==> config.mk <==
export PLATFORM = ihp-sg13g2
export DESIGN_NAME = opb_register_simulink2ppc_flat
export DESIGN_NICKNAME = d
export VERILOG_FILES = /design/src/rtl/opb_s2p_pkg.sv /design/src/rtl/opb_register_simulink2ppc_if.sv /design/src/rtl/opb_slave_ack_fsm.sv /design/src/rtl/opb_register_simulink2ppc.sv /design/src/flat_wrapper.sv
export SDC_FILE = /design/constraint.sdc
export NUM_CORES = 1
export LEC_CHECK = 0
export BUFFER_PORTS_ARGS = -buffer_cell sg13g2_buf_2
export CORE_MARGIN = 24
export CORE_UTILIZATION = 42
export CTS_BUF_LIST = sg13g2_buf_8
export CTS_CLUSTER_SIZE = 4
export DETAILED_ROUTE_END_ITERATION = 10
export HOLD_SLACK_MARGIN = 0.03
export PLACE_DENSITY = 0.79
export SETUP_SLACK_MARGIN = 0.05
export SLEW_MARGIN = 15
export SYNTH_ARGS = -nofsm -noshare
export SYNTH_HDL_FRONTEND = slang
export SYNTH_HIERARCHICAL = 1
export SYNTH_SLANG_ARGS = --single-unit
==> constraint.sdc <==
create_clock -name OPB_Clk -period 0.9 [get_ports OPB_Clk]
set_input_delay 0.135 -clock OPB_Clk [delete_from_list [all_inputs] [get_ports OPB_Clk]]
set_output_delay 0.135 -clock OPB_Clk [all_outputs]
set_load 0.005 [all_outputs]
==> src/rtl/opb_s2p_pkg.sv <==
// ---------------------------------------------------------------------------
// opb_s2p_pkg
// Shared definitions for the Simulink-to-PPC OPB capture register block:
//   - register word offsets (OPB_ABus[28:29])
//   - bus acknowledge state machine encoding
//   - STATUS / CTRL field positions and widths
//   - pack_status(): assembles the STATUS read word
// ---------------------------------------------------------------------------
package opb_s2p_pkg;

    // Word offsets within the slave window
    localparam logic [1:0] OFF_DATA   = 2'd0;
    localparam logic [1:0] OFF_STATUS = 2'd1;
    localparam logic [1:0] OFF_CTRL   = 2'd2;
    localparam logic [1:0] OFF_TSTAMP = 2'd3;

    // Bus acknowledge state machine
    typedef enum logic [1:0] {
        StIdle = 2'd0,
        StAck  = 2'd1,
        StWait = 2'd2
    } ack_state_e;

    // STATUS layout (little-endian register bit numbering)
    localparam int unsigned STATUS_VALID_BIT = 0;
    localparam int unsigned STATUS_OVF_LSB   = 8;
    localparam int unsigned STATUS_OVF_W     = 8;

    // CTRL layout: writing 1 here clears valid and overflow
    localparam int unsigned CTRL_CLR_BIT = 0;

    localparam logic [STATUS_OVF_W-1:0] OVF_MAX = '1;

    function automatic logic [31:0] pack_status(input logic                    valid,
                                                input logic [STATUS_OVF_W-1:0] ovf);
        logic [31:0] s;
        s                                   = '0;
        s[STATUS_VALID_BIT]                 = valid;
        s[STATUS_OVF_LSB +: STATUS_OVF_W]   = ovf;
        return s;
    endfunction

endpackage

==> src/rtl/opb_register_simulink2ppc_if.sv <==
// ---------------------------------------------------------------------------
// opb_register_simulink2ppc_if
// OPB slave-side bus bundle. Vectors keep the OPB big-endian [0:N] numbering.
//   master modport : drives OPB_* request signals, samples Sl_* responses
//   slave  modport : samples OPB_* request signals, drives Sl_* responses
// ---------------------------------------------------------------------------
interface opb_register_simulink2ppc_if;

    logic [0:31] OPB_ABus;
    logic [0:31] OPB_DBus;
    logic [0:3]  OPB_BE;
    logic        OPB_RNW;
    logic        OPB_select;
    logic        OPB_seqAddr;

    logic [0:31] Sl_DBus;
    logic        Sl_xferAck;
    logic        Sl_errAck;
    logic        Sl_retry;
    logic        Sl_toutSup;

    modport master (
        output OPB_ABus, OPB_DBus, OPB_BE, OPB_RNW, OPB_select, OPB_seqAddr,
        input  Sl_DBus, Sl_xferAck, Sl_errAck, Sl_retry, Sl_toutSup
    );

    modport slave (
        input  OPB_ABus, OPB_DBus, OPB_BE, OPB_RNW, OPB_select, OPB_seqAddr,
        output Sl_DBus, Sl_xferAck, Sl_errAck, Sl_retry, Sl_toutSup
    );

endinterface

==> src/rtl/opb_slave_ack_fsm.sv <==
// ---------------------------------------------------------------------------
// opb_slave_ack_fsm
// Address decode and single-beat acknowledge generation for the OPB slave.
// A hit sampled in idle produces a one-cycle registered ack; the machine then
// waits for OPB_select to drop before accepting another transfer.
//   OPB_Clk, OPB_Rst_n : clock, asynchronous active-low reset
//   i_abus, i_select, i_rnw : OPB request (address big-endian [0:31])
//   o_ack      : registered transfer acknowledge (one cycle)
//   o_rnw      : direction latched with the hit
//   o_offset   : word offset latched with the hit
// ---------------------------------------------------------------------------
module opb_slave_ack_fsm
    import opb_s2p_pkg::*;
#(
    parameter logic [31:0] C_BASEADDR = 32'h0100_0300,
    parameter logic [31:0] C_HIGHADDR = 32'h0100_03FF
) (
    input  logic        OPB_Clk,
    input  logic        OPB_Rst_n,
    input  logic [0:31] i_abus,
    input  logic        i_select,
    input  logic        i_rnw,
    output logic        o_ack,
    output logic        o_rnw,
    output logic [1:0]  o_offset
);

    ack_state_e  r_state;
    logic        r_ack;
    logic        r_rnw;
    logic [1:0]  r_offset;
    logic [31:0] w_addr;
    logic        w_hit;

    // Plain numeric view of the big-endian address
    assign w_addr = i_abus;
    assign w_hit  = i_select && (w_addr >= C_BASEADDR) && (w_addr <= C_HIGHADDR);

    always_ff @(posedge OPB_Clk or negedge OPB_Rst_n) begin
        if (!OPB_Rst_n) begin
            r_state  <= StIdle;
            r_ack    <= 1'b0;
            r_rnw    <= 1'b0;
            r_offset <= OFF_DATA;
        end else begin
            r_ack <= 1'b0;
            case (r_state)
                StIdle: begin
                    if (w_hit) begin
                        r_state  <= StAck;
                        r_ack    <= 1'b1;
                        r_rnw    <= i_rnw;
                        r_offset <= i_abus[28:29];
                    end
                end
                StAck: begin
                    r_state <= StWait;
                end
                StWait: begin
                    // Master must release select before the next transfer
                    if (!i_select) begin
                        r_state <= StIdle;
                    end
                end
                default: begin
                    r_state <= StIdle;
                end
            endcase
        end
    end

    assign o_ack    = r_ack;
    assign o_rnw    = r_rnw;
    assign o_offset = r_offset;

endmodule

==> src/rtl/opb_register_simulink2ppc.sv <==
// ---------------------------------------------------------------------------
// opb_register_simulink2ppc
// OPB slave that captures a 32-bit fabric value for the PowerPC.
//   OPB_Clk, OPB_Rst_n : clock, asynchronous active-low reset
//   opb_bus            : OPB slave bundle (opb_register_simulink2ppc_if.slave)
//   user_data_in       : value loaded into DATA on a capture
//   user_valid         : capture strobe
//   user_new_pending   : mirror of the STATUS valid flag
// Registers (word offsets): 0x0 DATA (RO), 0x4 STATUS (RO: valid, overflow
// count in [15:8]), 0x8 CTRL (WO, bit0 clears), 0xC TSTAMP.
// Build option: define SIMULINK2PPC_TIMESTAMP_EN to add a free-running cycle
// counter sampled into TSTAMP on every capture; otherwise 0xC reads zero.
// ---------------------------------------------------------------------------
module opb_register_simulink2ppc
    import opb_s2p_pkg::*;
#(
    parameter logic [31:0] C_BASEADDR   = 32'h0100_0300,
    parameter logic [31:0] C_HIGHADDR   = 32'h0100_03FF,
    parameter int          C_OPB_AWIDTH = 32,
    parameter int          C_OPB_DWIDTH = 32,
    parameter              C_FAMILY     = "virtex5"
) (
    input  logic                        OPB_Clk,
    input  logic                        OPB_Rst_n,
    opb_register_simulink2ppc_if.slave  opb_bus,
    input  logic [31:0]                 user_data_in,
    input  logic                        user_valid,
    output logic                        user_new_pending
);

    // Informational parameters; the bus is fixed at 32 bits
    localparam int          unused_widths = C_OPB_AWIDTH + C_OPB_DWIDTH;
    localparam logic [55:0] unused_family = C_FAMILY;

    logic                    w_ack;
    logic                    w_ack_rnw;
    logic [1:0]              w_ack_off;
    logic [31:0]             w_wdata;
    logic                    w_rd_clr;
    logic                    w_ctrl_clr;
    logic                    w_ovf_inc;
    logic [31:0]             w_rdata;
    logic [31:0]             w_tstamp;
    logic                    w_unused_bus;

    logic [31:0]             r_data;
    logic                    r_valid;
    logic [STATUS_OVF_W-1:0] r_ovf;
    logic [31:0]             w_data_d;
    logic                    w_valid_d;
    logic [STATUS_OVF_W-1:0] w_ovf_d;

    opb_slave_ack_fsm #(
        .C_BASEADDR (C_BASEADDR),
        .C_HIGHADDR (C_HIGHADDR)
    ) u_ack_fsm (
        .OPB_Clk   (OPB_Clk),
        .OPB_Rst_n (OPB_Rst_n),
        .i_abus    (opb_bus.OPB_ABus),
        .i_select  (opb_bus.OPB_select),
        .i_rnw     (opb_bus.OPB_RNW),
        .o_ack     (w_ack),
        .o_rnw     (w_ack_rnw),
        .o_offset  (w_ack_off)
    );

    // Little-endian view of write data; master holds it until ack
    assign w_wdata = opb_bus.OPB_DBus;

    assign w_unused_bus = ^{opb_bus.OPB_BE, opb_bus.OPB_seqAddr, w_wdata[31:1]};

    assign w_rd_clr   = w_ack && w_ack_rnw && (w_ack_off == OFF_DATA);
    assign w_ctrl_clr = w_ack && !w_ack_rnw && (w_ack_off == OFF_CTRL) &&
                        w_wdata[CTRL_CLR_BIT];

    // A capture only counts as overflow if nothing is clearing the flag now
    assign w_ovf_inc = user_valid && r_valid && !w_rd_clr && !w_ctrl_clr &&
                       (r_ovf != OVF_MAX);

    always_comb begin
        w_data_d  = r_data;
        w_valid_d = r_valid;
        w_ovf_d   = r_ovf;
        if (user_valid) begin
            w_data_d  = user_data_in;
            w_valid_d = 1'b1;
        end else if (w_rd_clr || w_ctrl_clr) begin
            w_valid_d = 1'b0;
        end
        if (w_ctrl_clr) begin
            w_ovf_d = '0;
        end else if (w_ovf_inc) begin
            w_ovf_d = r_ovf + 1'b1;
        end
    end

    always_ff @(posedge OPB_Clk or negedge OPB_Rst_n) begin
        if (!OPB_Rst_n) begin
            r_data  <= '0;
            r_valid <= 1'b0;
            r_ovf   <= '0;
        end else begin
            r_data  <= w_data_d;
            r_valid <= w_valid_d;
            r_ovf   <= w_ovf_d;
        end
    end

`ifdef SIMULINK2PPC_TIMESTAMP_EN
    logic [31:0] r_cycle_cnt;
    logic [31:0] r_tstamp;

    always_ff @(posedge OPB_Clk or negedge OPB_Rst_n) begin
        if (!OPB_Rst_n) begin
            r_cycle_cnt <= '0;
            r_tstamp    <= '0;
        end else begin
            r_cycle_cnt <= r_cycle_cnt + 32'd1;
            if (user_valid) begin
                r_tstamp <= r_cycle_cnt;
            end
        end
    end

    assign w_tstamp = r_tstamp;
`else
    assign w_tstamp = '0;
`endif

    always_comb begin
        w_rdata = '0;
        case (w_ack_off)
            OFF_DATA:   w_rdata = r_data;
            OFF_STATUS: w_rdata = pack_status(r_valid, r_ovf);
            OFF_CTRL:   w_rdata = '0;
            OFF_TSTAMP: w_rdata = w_tstamp;
            default:    w_rdata = '0;
        endcase
    end

    // Register values are used pre-edge, so a same-edge capture is not visible
    // on the bus; zero outside read acks keeps the OR-bus clean.
    assign opb_bus.Sl_DBus    = (w_ack && w_ack_rnw) ? w_rdata : '0;
    assign opb_bus.Sl_xferAck = w_ack;
    assign opb_bus.Sl_errAck  = 1'b0;
    assign opb_bus.Sl_retry   = 1'b0;
    assign opb_bus.Sl_toutSup = 1'b0;

    assign user_new_pending = r_valid;

endmodule

==> src/flat_wrapper.sv <==
// flat-port wrapper written by rule: the top's interface ports become plain ports
module opb_register_simulink2ppc_flat import opb_s2p_pkg::*;
#(
    parameter logic [31:0] C_BASEADDR   = 32'h0100_0300,
    parameter logic [31:0] C_HIGHADDR   = 32'h0100_03FF,
    parameter int          C_OPB_AWIDTH = 32,
    parameter int          C_OPB_DWIDTH = 32,
    parameter              C_FAMILY     = "       "
)
  (OPB_Clk, OPB_Rst_n, user_data_in, user_valid, user_new_pending, opb_bus_OPB_ABus, opb_bus_OPB_DBus, opb_bus_OPB_BE, opb_bus_OPB_RNW, opb_bus_OPB_select, opb_bus_OPB_seqAddr, opb_bus_Sl_DBus, opb_bus_Sl_xferAck, opb_bus_Sl_errAck, opb_bus_Sl_retry, opb_bus_Sl_toutSup);
  opb_register_simulink2ppc_if opb_bus_i ();
  input  logic OPB_Clk;
  input  logic OPB_Rst_n;
  input  logic [31:0] user_data_in;
  input  logic user_valid;
  output logic user_new_pending;
  input wire logic [$bits(opb_bus_i.OPB_ABus)-1:0] opb_bus_OPB_ABus;
  input wire logic [$bits(opb_bus_i.OPB_DBus)-1:0] opb_bus_OPB_DBus;
  input wire logic [$bits(opb_bus_i.OPB_BE)-1:0] opb_bus_OPB_BE;
  input wire logic [$bits(opb_bus_i.OPB_RNW)-1:0] opb_bus_OPB_RNW;
  input wire logic [$bits(opb_bus_i.OPB_select)-1:0] opb_bus_OPB_select;
  input wire logic [$bits(opb_bus_i.OPB_seqAddr)-1:0] opb_bus_OPB_seqAddr;
  output wire logic [$bits(opb_bus_i.Sl_DBus)-1:0] opb_bus_Sl_DBus;
  output wire logic [$bits(opb_bus_i.Sl_xferAck)-1:0] opb_bus_Sl_xferAck;
  output wire logic [$bits(opb_bus_i.Sl_errAck)-1:0] opb_bus_Sl_errAck;
  output wire logic [$bits(opb_bus_i.Sl_retry)-1:0] opb_bus_Sl_retry;
  output wire logic [$bits(opb_bus_i.Sl_toutSup)-1:0] opb_bus_Sl_toutSup;
  assign opb_bus_i.OPB_ABus = opb_bus_OPB_ABus;
  assign opb_bus_i.OPB_DBus = opb_bus_OPB_DBus;
  assign opb_bus_i.OPB_BE = opb_bus_OPB_BE;
  assign opb_bus_i.OPB_RNW = opb_bus_OPB_RNW;
  assign opb_bus_i.OPB_select = opb_bus_OPB_select;
  assign opb_bus_i.OPB_seqAddr = opb_bus_OPB_seqAddr;
  assign opb_bus_Sl_DBus = opb_bus_i.Sl_DBus;
  assign opb_bus_Sl_xferAck = opb_bus_i.Sl_xferAck;
  assign opb_bus_Sl_errAck = opb_bus_i.Sl_errAck;
  assign opb_bus_Sl_retry = opb_bus_i.Sl_retry;
  assign opb_bus_Sl_toutSup = opb_bus_i.Sl_toutSup;
  opb_register_simulink2ppc #(.C_BASEADDR(C_BASEADDR), .C_HIGHADDR(C_HIGHADDR), .C_OPB_AWIDTH(C_OPB_AWIDTH), .C_OPB_DWIDTH(C_OPB_DWIDTH), .C_FAMILY(C_FAMILY)) u_core (.OPB_Clk(OPB_Clk), .OPB_Rst_n(OPB_Rst_n), .opb_bus(opb_bus_i), .user_data_in(user_data_in), .user_valid(user_valid), .user_new_pending(user_new_pending));
endmodule
==> qor.csv, run 1 <==
stage,metric,value,unit
layout,final core area utilization,61.6,%
logic_synthesis,post-synth top area share,56.3,%
clocking,total clock sinks,47,
layout,antenna cell count,0,
route,final wirelength,9.60,mm
setup_path,data arrival time of the critical path,940,ps
logic_synthesis,most instantiated flip-flop cell in the synthesis netlist,sg13g2_dfrbpq_1,
floorplan,Well Taps,0,
setup_path,Crit path required time,760,ps
logic_synthesis,cell area after synthesis,4090,um^2
setup_path,"Cell Chain, Critical Path",nand2b_2 > nor2_2 > buf_8 > buf_8 > and2_1 > buf_2,
setup_path,longest individual stage delay on the worst path,170,ps
route,"antenna viol nets, final",0,
floorplan,number of placement rows,25,
timing,fmax,927,MHz
setup_path,Top Family by Delay on Critical Path,simple AND/OR/NAND/NOR gates,
route,initial DRC count,101,
clocking,clock root buffer,sg13g2_buf_8,
logic_synthesis,post-synthesis sequential area ratio,56.3,%
floorplan,die width,147,um
route,total iterations of the first detailed-routing run,6,
timing,hold violation total from the final report,0,
route,Metal2 WL,5.15,mm
power_and_ir_drop,worst ir drop on vdd,6270,uV
timing,final setup skew,1.78,ps
grt,final global-route overflow total,0,
timing,"Period Utilization, post-route",120,%
layout,fraction of final layout cells with drive strength greater than 1,40.3,%
route,wire length on Metal3,4.35,mm
min_path,hold path start,user_data_in[15],
logic_synthesis,#FFs+latches synth,47,
route,Via-to-Cell Ratio,5.25,
timing,count of final setup violators,41,
grt,number of antenna violations at the first check in global routing,0,
grt,largest net degree at the start of global routing,9,
placed_design,worst setup slack before clock tree synthesis,-143,ps
timing,Least-Margin Pin Slew,200,ps
clocking,number of buffers inserted during clock tree synthesis,9,
floorplan,floorplan die height,147,um
setup_path,Crit Reg-Reg Startpoint,u_core/u_ack_fsm/o_offset[1],
power_and_ir_drop,power density of the placed cells,900,nW/um^2
power_and_ir_drop,Pleak,0.270,uW
grt,first-pass GRT wire length,14.3,mm
clocking,clock-pin slew of the registers on the worst-case setup and hold paths,30,ps
route,routed length per instance,27.7,um
setup_path,Bufs and invs on worst path,3,
logic_synthesis,largest cells by area after synthesis,"sg13g2_dfrbpq_1 (56%), sg13g2_mux2_1 (18%), sg13g2_and2_1 (5.1%), sg13g2_inv_1 (2.7%), sg13g2_a22oi_1 (2.4%)",
route,via count of the routed design,1823,
setup_path,largest driver fanout on the critical path,7,
min_path,Tightest Hold Check Type,input port to register,
placed_design,IO Port Bufs,97,
floorplan,starting utilization of the core area,44.0,%
grt,vias in the first global route,1953,
status,violated checks,negative setup slack,
timing,aggregate negative setup slack,-5040,ps
floorplan,I/O pin cnt,143,
route,detailed-routed wire length on Metal4,104,um
setup_path,critical path endpoint category,output port,
logic_synthesis,most numerous cell in the Yosys netlist,sg13g2_dfrbpq_1,
setup_path,reg2reg setup slack,-50,ps
floorplan,core area,9300,um^2
timing,max-slew violations,0,
clocking,H-tree Lvls,3,
setup_path,Critical Setup Path Class,register to output port,
placed_design,detailed placer's ending HPWL,7.93,mm
min_path,end of the worst hold path,u_core/r_data[15],
setup_path,most repeated library cell on the critical path,sg13g2_buf_8,
logic_synthesis,Unique masters post-synth,26,
timing,setup slack of the critical path after layout,-178,ps
timing,Max-slew headroom,92.0,%
status,result of the run,"complete, but fails checks",
layout,synthesis-to-finish area growth,40.0,%
placed_design,weighted congestion reported at the end of routability-driven placement,0.587,
clocking,clock latency at the later pin of the worst-skew pair,170,ps
layout,net count of the finished layout,454,
grt,combined global-route utilization of all metal layers,6.18,%
logic_synthesis,synthesized netlist cell count,198,
logic_synthesis,most area-hungry cell type in the Yosys netlist,sg13g2_dfrbpq_1,
floorplan,Total Die Area,21500,um^2
min_path,instance count along the most critical hold path,2,
clocking,number of buffers on the longest clock path,2,
setup_path,type of origin of the critical path,register,
logic_synthesis,Avg Inst Size Synth,20.7,um^2
timing,unrepaired setup endpoints after global routing,yes,
flow_run,Max-Cap Viols,0,
clocking,clock tree from TritonCTS,built,
setup_path,Worst R2R End,u_core/r_ovf[1],
logic_synthesis,Synth warnings,5,
timing,number of max-fanout violations in the final report,0,
logic_synthesis,most instantiated cells after synthesis,"sg13g2_dfrbpq_1 (47), sg13g2_mux2_1 (41), sg13g2_and2_1 (23)",
setup_path,master of the slowest instance on the critical path,sg13g2_dfrbpq_1,
setup_path,number of cells on the worst reg-to-reg path,5,
timing,minimum clock period after layout,1080,ps
route,DRC violations left,0,
report_power, final:
group	internal [uW]	switching, uW
Sequential	3150	118
Combinational	376	291
Clock	737	487
cell families (layout without fill, tap and decap cells):
logic type	Yosys count	after routing	synth area share (%)
AND/OR/NAND/NOR	63	63	15.7
multiplexers	41	41	18.2
buffers and inverters	31	178	5.54
flip-flops	47	47	56.3
other	1	3	0.177
AO/OA/AOI/OAI	15	15	4.11
layout make-up:
| class | instances | area [um^2] |
|---|---|---|
| Multi-Input combinational cell | 119 | 1610 |
| Tie cell | 3 | 21.8 |
| Inverter | 20 | 111 |
| Clock buffer | 9 | 212 |
| Sequential cell | 47 | 2300 |
| Clock inverter | 1 | 5.44 |
| Timing Repair Buffer | 148 | 1460 |
| Fill cell | 461 | 3570 |
registers in the layout, indices dropped and copies added (netlist names):
register	cells
u_core/u_ack_fsm/o_rnw	1
u_core/r_ovf	8
u_core/u_ack_fsm/r_state	2
u_core/r_data	32
u_core/u_ack_fsm/o_offset	2
u_core/u_ack_fsm/o_ack	1
u_core/user_new_pending	1
cell usage in the layout (no fill, tap or decap), types with 2 or more instances in the layout:
| master | count |
|---|---|
| sg13g2_nand3_1 | 5 |
| sg13g2_mux2_1 | 41 |
| sg13g2_and2_1 | 23 |
| sg13g2_buf_1 | 36 |
| sg13g2_nor4_2 | 6 |
| sg13g2_a21oi_2 | 2 |
| sg13g2_a21o_1 | 2 |
| sg13g2_buf_8 | 19 |
| sg13g2_a22oi_1 | 9 |
| sg13g2_buf_2 | 100 |
| sg13g2_tielo | 3 |
| sg13g2_and4_1 | 3 |
| sg13g2_inv_1 | 20 |
| sg13g2_nand2b_2 | 2 |
| sg13g2_nand2_2 | 2 |
| sg13g2_nor2_2 | 3 |
| sg13g2_dfrbpq_1 | 46 |
| sg13g2_nand4_1 | 5 |
| sg13g2_nor3_1 | 2 |
| sg13g2_nor2_1 | 8 |
worst max-delay path by stage:
stage / start / to / slack, ps / depth (start not counted)
after global placement: opb_bus_OPB_ABus[17] / u_core/u_ack_fsm/o_offset[0] / -120 / 6
after CTS: u_core/u_ack_fsm/o_offset[0] / opb_bus_Sl_DBus[29] / -200 / 6
after global routing: u_core/u_ack_fsm/o_offset[1] / opb_bus_Sl_DBus[29] / -250 / 6
final: u_core/u_ack_fsm/o_offset[1] / opb_bus_Sl_DBus[17] / -180 / 6
after floorplan: opb_bus_OPB_ABus[20] / u_core/u_ack_fsm/o_rnw / -10 / 4
after detailed placement: opb_bus_OPB_ABus[13] / u_core/u_ack_fsm/o_rnw / -140 / 6
per-stage QoR:
stage,instances,power [uW],hold WS (ps),cell area [um^2]
final,347,5160,148,5730
after global routing,347,5380,135,5730
after CTS,347,5180,135,5660
after detailed placement,331,3920,308,5360
after global placement,331,3870,308,5360
after floorplan,200,3640,232,4130
what timing repair did:
action,in CTS,in global routing
setup buffers,11,2
gates resized for setup,6,8
hold buffers,0,0
pin swaps,16,12
endpoints found under the hold margin,0,0
setup endpoints to repair,44,45
cloned,0,0
worst reg2reg max path: stages (launching register included):
cell and delay, ps:
sg13g2_dfrbpq_1 170, sg13g2_buf_1 80, sg13g2_nand3b_1 110, sg13g2_a21o_2 220, sg13g2_nand3_1 80, sg13g2_mux2_1 170
metal layers:
metal,up-vias,share of wire (%),track usage [%]
Metal1,1020,-,-
Metal2,776,54,15.4
Metal3,27,45,9.92
Metal4,0,1.1,0
Metal5,-,0,0
(Power assumes the default switching activity.)
==> run 2: changes to the inputs <==
BUFFER_PORTS_ARGS = -buffer_cell sg13g2_buf_4   (was -buffer_cell sg13g2_buf_2)
CORE_ASPECT_RATIO = 2   (was default)
==> run 2 against run 1 <==
The run still ends with negative setup slack unresolved. Cell area rose by 8.9%. Clock skew rose by 2.5 ps. Setup slack improved by 4.2 ps. Highest routed layer unchanged.
==> qor.csv, run 2 (synthesis gave the netlist of run 1 again) <==
stage,metric,value,unit,change
grt,final global-route overflow total,0,,unchanged
power_and_ir_drop,switching share of power,17.7,%,+0.33 points
clocking,H-tree Lvls,3,,unchanged
setup_path,type of origin of the critical path,register,,
setup_path,Crit path required time,760,ps,about the same
setup_path,largest driver fanout on the critical path,8,,+1
power_and_ir_drop,Pleak,0.261,uW,-3.3%
power_and_ir_drop,Sequential Power Share,62.4,%,-0.9 points
route,initial DRC count,90,,-11%
layout,max FFs per register,32,,unchanged
flow_run,Max-Cap Viols,0,,unchanged
placed_design,DP Cell Count,329,,-0.60%
power_and_ir_drop,clock network power share,23.5,%,-0.2 points
route,Via-to-Cell Ratio,5.38,,+2.3%
grt,vias in the first global route,1989,,+1.8%
layout,most frequent cells in the layout,"sg13g2_buf_4 (94), sg13g2_dfrbpq_1 (46), sg13g2_mux2_1 (41), sg13g2_buf_1 (35), sg13g2_and2_1 (23)",,
power_and_ir_drop,Power Internal,4320,uW,+1.3%
clocking,clock latency at the later pin of the worst-skew pair,170,ps,about the same
power_and_ir_drop,share of power burned in combinational logic,14.1,%,+1.2 points
timing,Least-Margin Pin Slew,241,ps,+40.7 ps
setup_path,critical path endpoint category,output port,,
layout,synthesis-to-finish area growth,52.5,%,
placed_design,IO Port Bufs,97,,unchanged
setup_path,"Cell Chain, Critical Path",nand2b_2 > buf_1 > nor2_2 > buf_8 > a22oi_1 > inv_1 > buf_8,,
timing,Max-slew headroom,90.4,%,-1.6 points
timing,unrepaired setup endpoints after global routing,yes,,
floorplan,Well Taps,0,,unchanged
timing,fmax,931,MHz,+0.39%
clocking,number of buffers inserted during clock tree synthesis,9,,unchanged
layout,antenna cell count,0,,unchanged
floorplan,die width,118,um,-20%
layout,biggest regs,"u_core/r_data: 32 flops, u_core/r_ovf: 8 flops",,
route,final wirelength,10.2,mm,+6.2%
timing,count of final setup violators,44,,+7.3%
placed_design,detailed placer's ending HPWL,8.62,mm,+8.7%
status,result of the run,"complete, but fails checks",,
timing,"Period Utilization, post-route",119,%,-0.47 points
grt,number of antenna violations at the first check in global routing,0,,unchanged
power_and_ir_drop,"Power, Total",5250,uW,+1.8%
power_and_ir_drop,power density of the placed cells,841,nW/um^2,-6.6%
setup_path,longest individual stage delay on the worst path,180,ps,about the same
setup_path,most repeated library cell on the critical path,sg13g2_buf_8,,
timing,number of max-fanout violations in the final report,0,,unchanged
timing,final setup skew,4.23,ps,+2.45 ps
min_path,Tightest Hold Check Type,input port to register,,
floorplan,starting utilization of the core area,43.2,%,-0.80 points
layout,Biggest register,u_core/r_data,,
power_and_ir_drop,worst ir drop on vdd,6430,uV,+2.5%
timing,max-slew violations,0,,unchanged
placed_design,weighted congestion reported at the end of routability-driven placement,0.522,,-11%
route,total iterations of the first detailed-routing run,4,,-2
timing,minimum clock period after layout,1070,ps,-4.19 ps
timing,hold violation total from the final report,0,,unchanged
floorplan,I/O pin cnt,143,,unchanged
layout,"most common cell after layout, fill and taps aside",sg13g2_buf_4,,
layout,"count of placed standard cells in the final layout, fillers left out",348,,+0.29%
floorplan,core area,9470,um^2,+1.9%
clocking,clock-pin slew of the registers on the worst-case setup and hold paths,30,ps,about the same
route,DRC violations left,0,,unchanged
setup_path,data arrival time of the critical path,940,ps,about the same
route,"antenna viol nets, final",0,,unchanged
grt,first-pass GRT wire length,15.3,mm,+7.2%
layout,fraction of final layout cells with drive strength greater than 1,40.8,%,+0.46 points
floorplan,number of placement rows,36,,+44%
clocking,total clock sinks,47,,unchanged
setup_path,master of the slowest instance on the critical path,sg13g2_dfrbpq_2,,
route,via count of the routed design,1871,,+2.6%
clocking,clock tree from TritonCTS,built,,
floorplan,Total Die Area,22100,um^2,+2.7%
clocking,number of buffers on the longest clock path,2,,unchanged
power_and_ir_drop,P_sw,930,uW,+3.7%
clocking,clock root buffer,sg13g2_buf_8,,
layout,final standard cell area without fillers,6240,um^2,+8.9%
grt,largest net degree at the start of global routing,9,,unchanged
grt,combined global-route utilization of all metal layers,6.60,%,+0.42 points
placed_design,Area after DPL,5870,um^2,+9.4%
route,routed length per instance,29.3,um,+5.9%
timing,setup slack of the critical path after layout,-174,ps,+4.19 ps
status,violated checks,negative setup slack,,
setup_path,Critical Setup Path Class,register to output port,,
layout,net count of the finished layout,455,,+0.22%
floorplan,floorplan die height,188,um,+28%
[run 2: cell types whose count changed in the layout (fill, tap and decap cells not counted), sizes merged]
cell	previous run	this run
buf	157	158
[run 2: path summary, 6_finish.rpt]
| kind | start | slack (ps) | depth (start not counted) | endpoint |
|---|---|---|---|---|
| min | user_data_in[12] | 150 | 2 | u_core/r_data[12] |
| max reg2reg | u_core/u_ack_fsm/o_offset[1] | -100 | 6 | u_core/r_ovf[4] |
| min reg2reg | u_core/r_data[28] | 320 | 1 | u_core/r_data[28] |
| min in group asynchronous | OPB_Rst_n | 180 | 1 | u_core/r_data[25] |
| max in group asynchronous | OPB_Rst_n | 460 | 2 | u_core/r_data[30] |
| max | u_core/u_ack_fsm/o_offset[1] | -170 | 7 | opb_bus_Sl_DBus[12] |
[run 2: power groups by stage]
stage	sequential (uW)	clock, uW	combinational [uW]
floorplan	3270	0	374
global placement	3280	0	673
detailed placement	3300	0	710
CTS	3280	1260	729
global route	3300	1330	810
finish	3270	1230	739
[run 2: through the flow]
stage                     TNS [ps]  hold WS, ps  setup WS [ps]  util, %
final                        -5460          152           -174     65.9
after global routing         -8030          140           -235     65.9
after CTS                    -5690          142           -190     65.3
after detailed placement      -891          310           -162     61.9
after global placement        -527          308           -153     61.9
after floorplan              -33.2          232          -11.1        -
[run 2: cell type report]
type / count / area [um^2]
tie: 3 / 21.8
timing repair buffer: 149 / 1980
fill: 451 / 3230
multi-input combinational: 119 / 1610
clock buffer: 9 / 212
clock inverter: 1 / 5.44
sequential: 47 / 2300
inverter: 20 / 109
[run 2: critical path: cells and delay by family, from the launching register on]
family	cells	cell delay (ps)
AOI/OAI and AO/OA	1	60
buffers and inverters	4	340
and+or+nand+nor	2	190
DFF	1	180
[run 2: routing by layer]
metal,track usage (%),vias up,wire (um)
Metal1,-,1024,-
Metal2,19.6,803,6580
Metal3,7.76,44,3350
Metal4,0.438,0,266
Metal5,0,-,0
[run 2: timing repair]
item                       4_1_cts  5_1_grt
gates resized for setup         10        7
hold buffers                     0        0
setup endpoints to repair       44       44
setup buffers                    5        4
pin swaps                       13        6
==> run 3: changes to the inputs <==
CORE_UTILIZATION = 43   (was 42)
GPL_TIMING_DRIVEN = 0   (was default)
PLACE_DENSITY = 0.78   (was 0.79)
clock period = 1 ns   (was 0.9 ns; I/O delays follow)
==> run 3 against run 2 <==
The flow still finishes with violations (negative setup slack). Cell count decreased by 1.4%. First-iteration DRC count decreased by 24%. Via count increased by 2.7%. Largest cell class unchanged. Largest power group unchanged.
==> qor.csv, run 3 (synthesis gave the netlist of run 1 again) <==
stage,metric,value,unit,change
status,result of the run,"complete, but fails checks",,
status,violated checks,negative setup slack,,
clocking,total clock sinks,47,,unchanged
power_and_ir_drop,worst ir drop on vdd,12800,uV,+99%
route,detailed-routed wire length on Metal4,166,um,-38%
placed_design,IO Port Bufs,96,,-1.0%
layout,biggest regs,"u_core/r_data: 32 flops, u_core/r_ovf: 8 flops",,
floorplan,die width,117,um,-0.69%
timing,"Period Utilization, post-route",120,%,
timing,max-slew violations,0,,unchanged
timing,setup slack of the critical path after layout,-196,ps,-21.5 ps
min_path,instance count along the most critical hold path,2,,unchanged
power_and_ir_drop,clock network power share,24.0,%,+0.5 points
timing,final setup skew,1.91,ps,-2.31 ps
power_and_ir_drop,Power Internal,3840,uW,-11%
floorplan,core area,9080,um^2,-4.1%
route,Metal2 WL,6.55,mm,-0.50%
route,final wirelength,10.9,mm,+7.3%
route,total iterations of the first detailed-routing run,4,,unchanged
layout,"count of placed standard cells in the final layout, fillers left out",343,,-1.4%
grt,first-pass GRT wire length,16.1,mm,+5.0%
power_and_ir_drop,P_sw,811,uW,-13%
setup_path,longest individual stage delay on the worst path,180,ps,about the same
clocking,clock latency at the later pin of the worst-skew pair,170,ps,about the same
timing,fmax,836,MHz,
timing,hold slack final,169,ps,+17.4 ps
floorplan,Total Die Area,21800,um^2,-1.6%
layout,fraction of final layout cells with drive strength greater than 1,41.7,%,+0.89 points
setup_path,Top Family by Delay on Critical Path,simple AND/OR/NAND/NOR gates,,
placed_design,DP Cell Count,313,,-4.9%
setup_path,"Cell Chain, Critical Path",nand2b_2 > nor2_2 > buf_8 > buf_16 > buf_16 > and2_2 > buf_8,,
setup_path,largest driver fanout on the critical path,8,,unchanged
layout,max FFs per register,32,,unchanged
setup_path,Critical Setup Path Class,register to output port,,
grt,vias in the first global route,2036,,+2.4%
layout,most frequent cells in the layout,"sg13g2_buf_4 (87), sg13g2_dfrbpq_1 (43), sg13g2_mux2_1 (41), sg13g2_buf_1 (30), sg13g2_buf_8 (23)",,
clocking,number of buffers inserted during clock tree synthesis,9,,unchanged
timing,Least-Margin Pin Slew,259,ps,+18.5 ps
clocking,clock-pin slew of the registers on the worst-case setup and hold paths,30,ps,about the same
route,DRC violations left,0,,unchanged
flow_run,Max-Cap Viols,0,,unchanged
timing,Max-slew headroom,89.7,%,-0.74 points
placed_design,weighted congestion reported at the end of routability-driven placement,0.539,,+3.3%
timing,unrepaired setup endpoints after global routing,yes,,
route,"antenna viol nets, final",0,,unchanged
clocking,clock tree from TritonCTS,built,,
route,initial DRC count,68,,-24%
setup_path,number of cells on the worst reg-to-reg path,8,,+2
floorplan,floorplan die height,186,um,-0.87%
power_and_ir_drop,share of power burned in combinational logic,12.2,%,-1.9 points
power_and_ir_drop,Pleak,0.232,uW,-11%
timing,hold violation total from the final report,0,,unchanged
setup_path,master of the slowest instance on the critical path,sg13g2_dfrbpq_2,,
power_and_ir_drop,Sequential Power Share,63.8,%,+1.4 points
min_path,Tightest Hold Check Type,input port to register,,
floorplan,starting utilization of the core area,45.1,%,+1.9 points
timing,count of final setup violators,38,,-14%
timing,number of max-fanout violations in the final report,0,,unchanged
layout,Biggest register,u_core/r_data,,
layout,net count of the finished layout,450,,-1.1%
layout,antenna cell count,0,,unchanged
setup_path,type of origin of the critical path,register,,
layout,"most common cell after layout, fill and taps aside",sg13g2_buf_4,,
clocking,number of buffers on the longest clock path,2,,unchanged
clocking,H-tree Lvls,3,,unchanged
grt,combined global-route utilization of all metal layers,7.08,%,+0.49 points
timing,minimum clock period after layout,1200,ps,
clocking,clock root buffer,sg13g2_buf_8,,
grt,number of antenna violations at the first check in global routing,0,,unchanged
route,via count of the routed design,1921,,+2.7%
grt,largest net degree at the start of global routing,9,,unchanged
layout,synthesis-to-finish area growth,55.2,%,
floorplan,number of placement rows,35,,-2.8%
timing,aggregate negative setup slack,-5700,ps,-245 ps
setup_path,Crit path required time,850,ps,+90 ps
power_and_ir_drop,"Power, Total",4650,uW,-11%
setup_path,total stage count of the critical path,7,,unchanged
setup_path,critical path endpoint category,output port,,
setup_path,data arrival time of the critical path,1050,ps,+110 ps
placed_design,worst setup slack before clock tree synthesis,-240,ps,-77.7 ps
power_and_ir_drop,power density of the placed cells,733,nW/um^2,-13%
power_and_ir_drop,switching share of power,17.4,%,-0.28 points
placed_design,detailed placer's ending HPWL,8.79,mm,+1.9%
route,routed length per instance,31.9,um,+8.9%
floorplan,Well Taps,0,,unchanged
setup_path,Bufs and invs on worst path,4,,unchanged
route,wire length on Metal3,4.23,mm,+26%
route,Via-to-Cell Ratio,5.60,,+4.2%
grt,final global-route overflow total,0,,unchanged
floorplan,I/O pin cnt,143,,unchanged
## run 3: final timing paths
path,end,from,slack [ps]
min reg2reg,u_core/r_data[28],u_core/r_data[28],320
max reg2reg,u_core/r_ovf[3],u_core/u_ack_fsm/o_offset[1],-50
max,opb_bus_Sl_DBus[23],u_core/u_ack_fsm/o_offset[1],-200
min,u_core/r_data[31],user_data_in[31],170
max in group asynchronous,u_core/r_data[22],OPB_Rst_n,350
min in group asynchronous,u_core/r_ovf[6],OPB_Rst_n,330
## run 3: area by class of cell
| type | count | area, um^2 |
|---|---|---|
| multi-input cells | 119 | 1580 |
| repair buffers | 133 | 1920 |
| inverters | 20 | 112 |
| tie cells | 3 | 21.8 |
| clock inverters | 1 | 5.44 |
| clock buffers | 9 | 212 |
| flip-flops and latches | 47 | 2310 |
| plain buffers | 11 | 191 |
| fillers | 429 | 2730 |
## run 3: power groups by stage
stage	clock network (uW)	logic, uW	registers [uW]
after floorplan	0	336	2940
after global placement	0	520	2970
after detailed placement	0	557	2990
after CTS	1140	562	2970
after global routing	1200	623	3000
final	1120	568	2970
## run 3: timing repair
item,CTS,global route
gates resized for setup,27,20
endpoints found under the setup margin,43,43
pin swaps,16,11
hold buffers,0,0
setup buffers,12,9
## run 3: per-stage QoR
stage          cell area [um^2]  util, %
6_report                   6350     70.0
5_1_grt                    6350     70.0
4_1_cts                    6160     67.9
3_5_place_dp               5640     62.1
3_3_place_gp               5510     60.7
2_1_floorplan              4120        -
## run 3: routing by layer
layer	GRT usage (%)	part of all wire, %	vias up
Metal3	9.50	39	43
Metal1	-	-	1011
Metal4	0	1.5	0
Metal5	0	0	-
Metal2	20.3	60	867
## run 3: worst reg2reg max path: cells and delay by family, from the launching register on
| family | cells | stage delay (ps) |
|---|---|---|
| and+or+nand+nor | 2 | 150 |
| buffers and inverters | 4 | 290 |
| AOI/OAI and AO/OA | 1 | 140 |
| muxes | 1 | 170 |
| DFF | 1 | 180 |
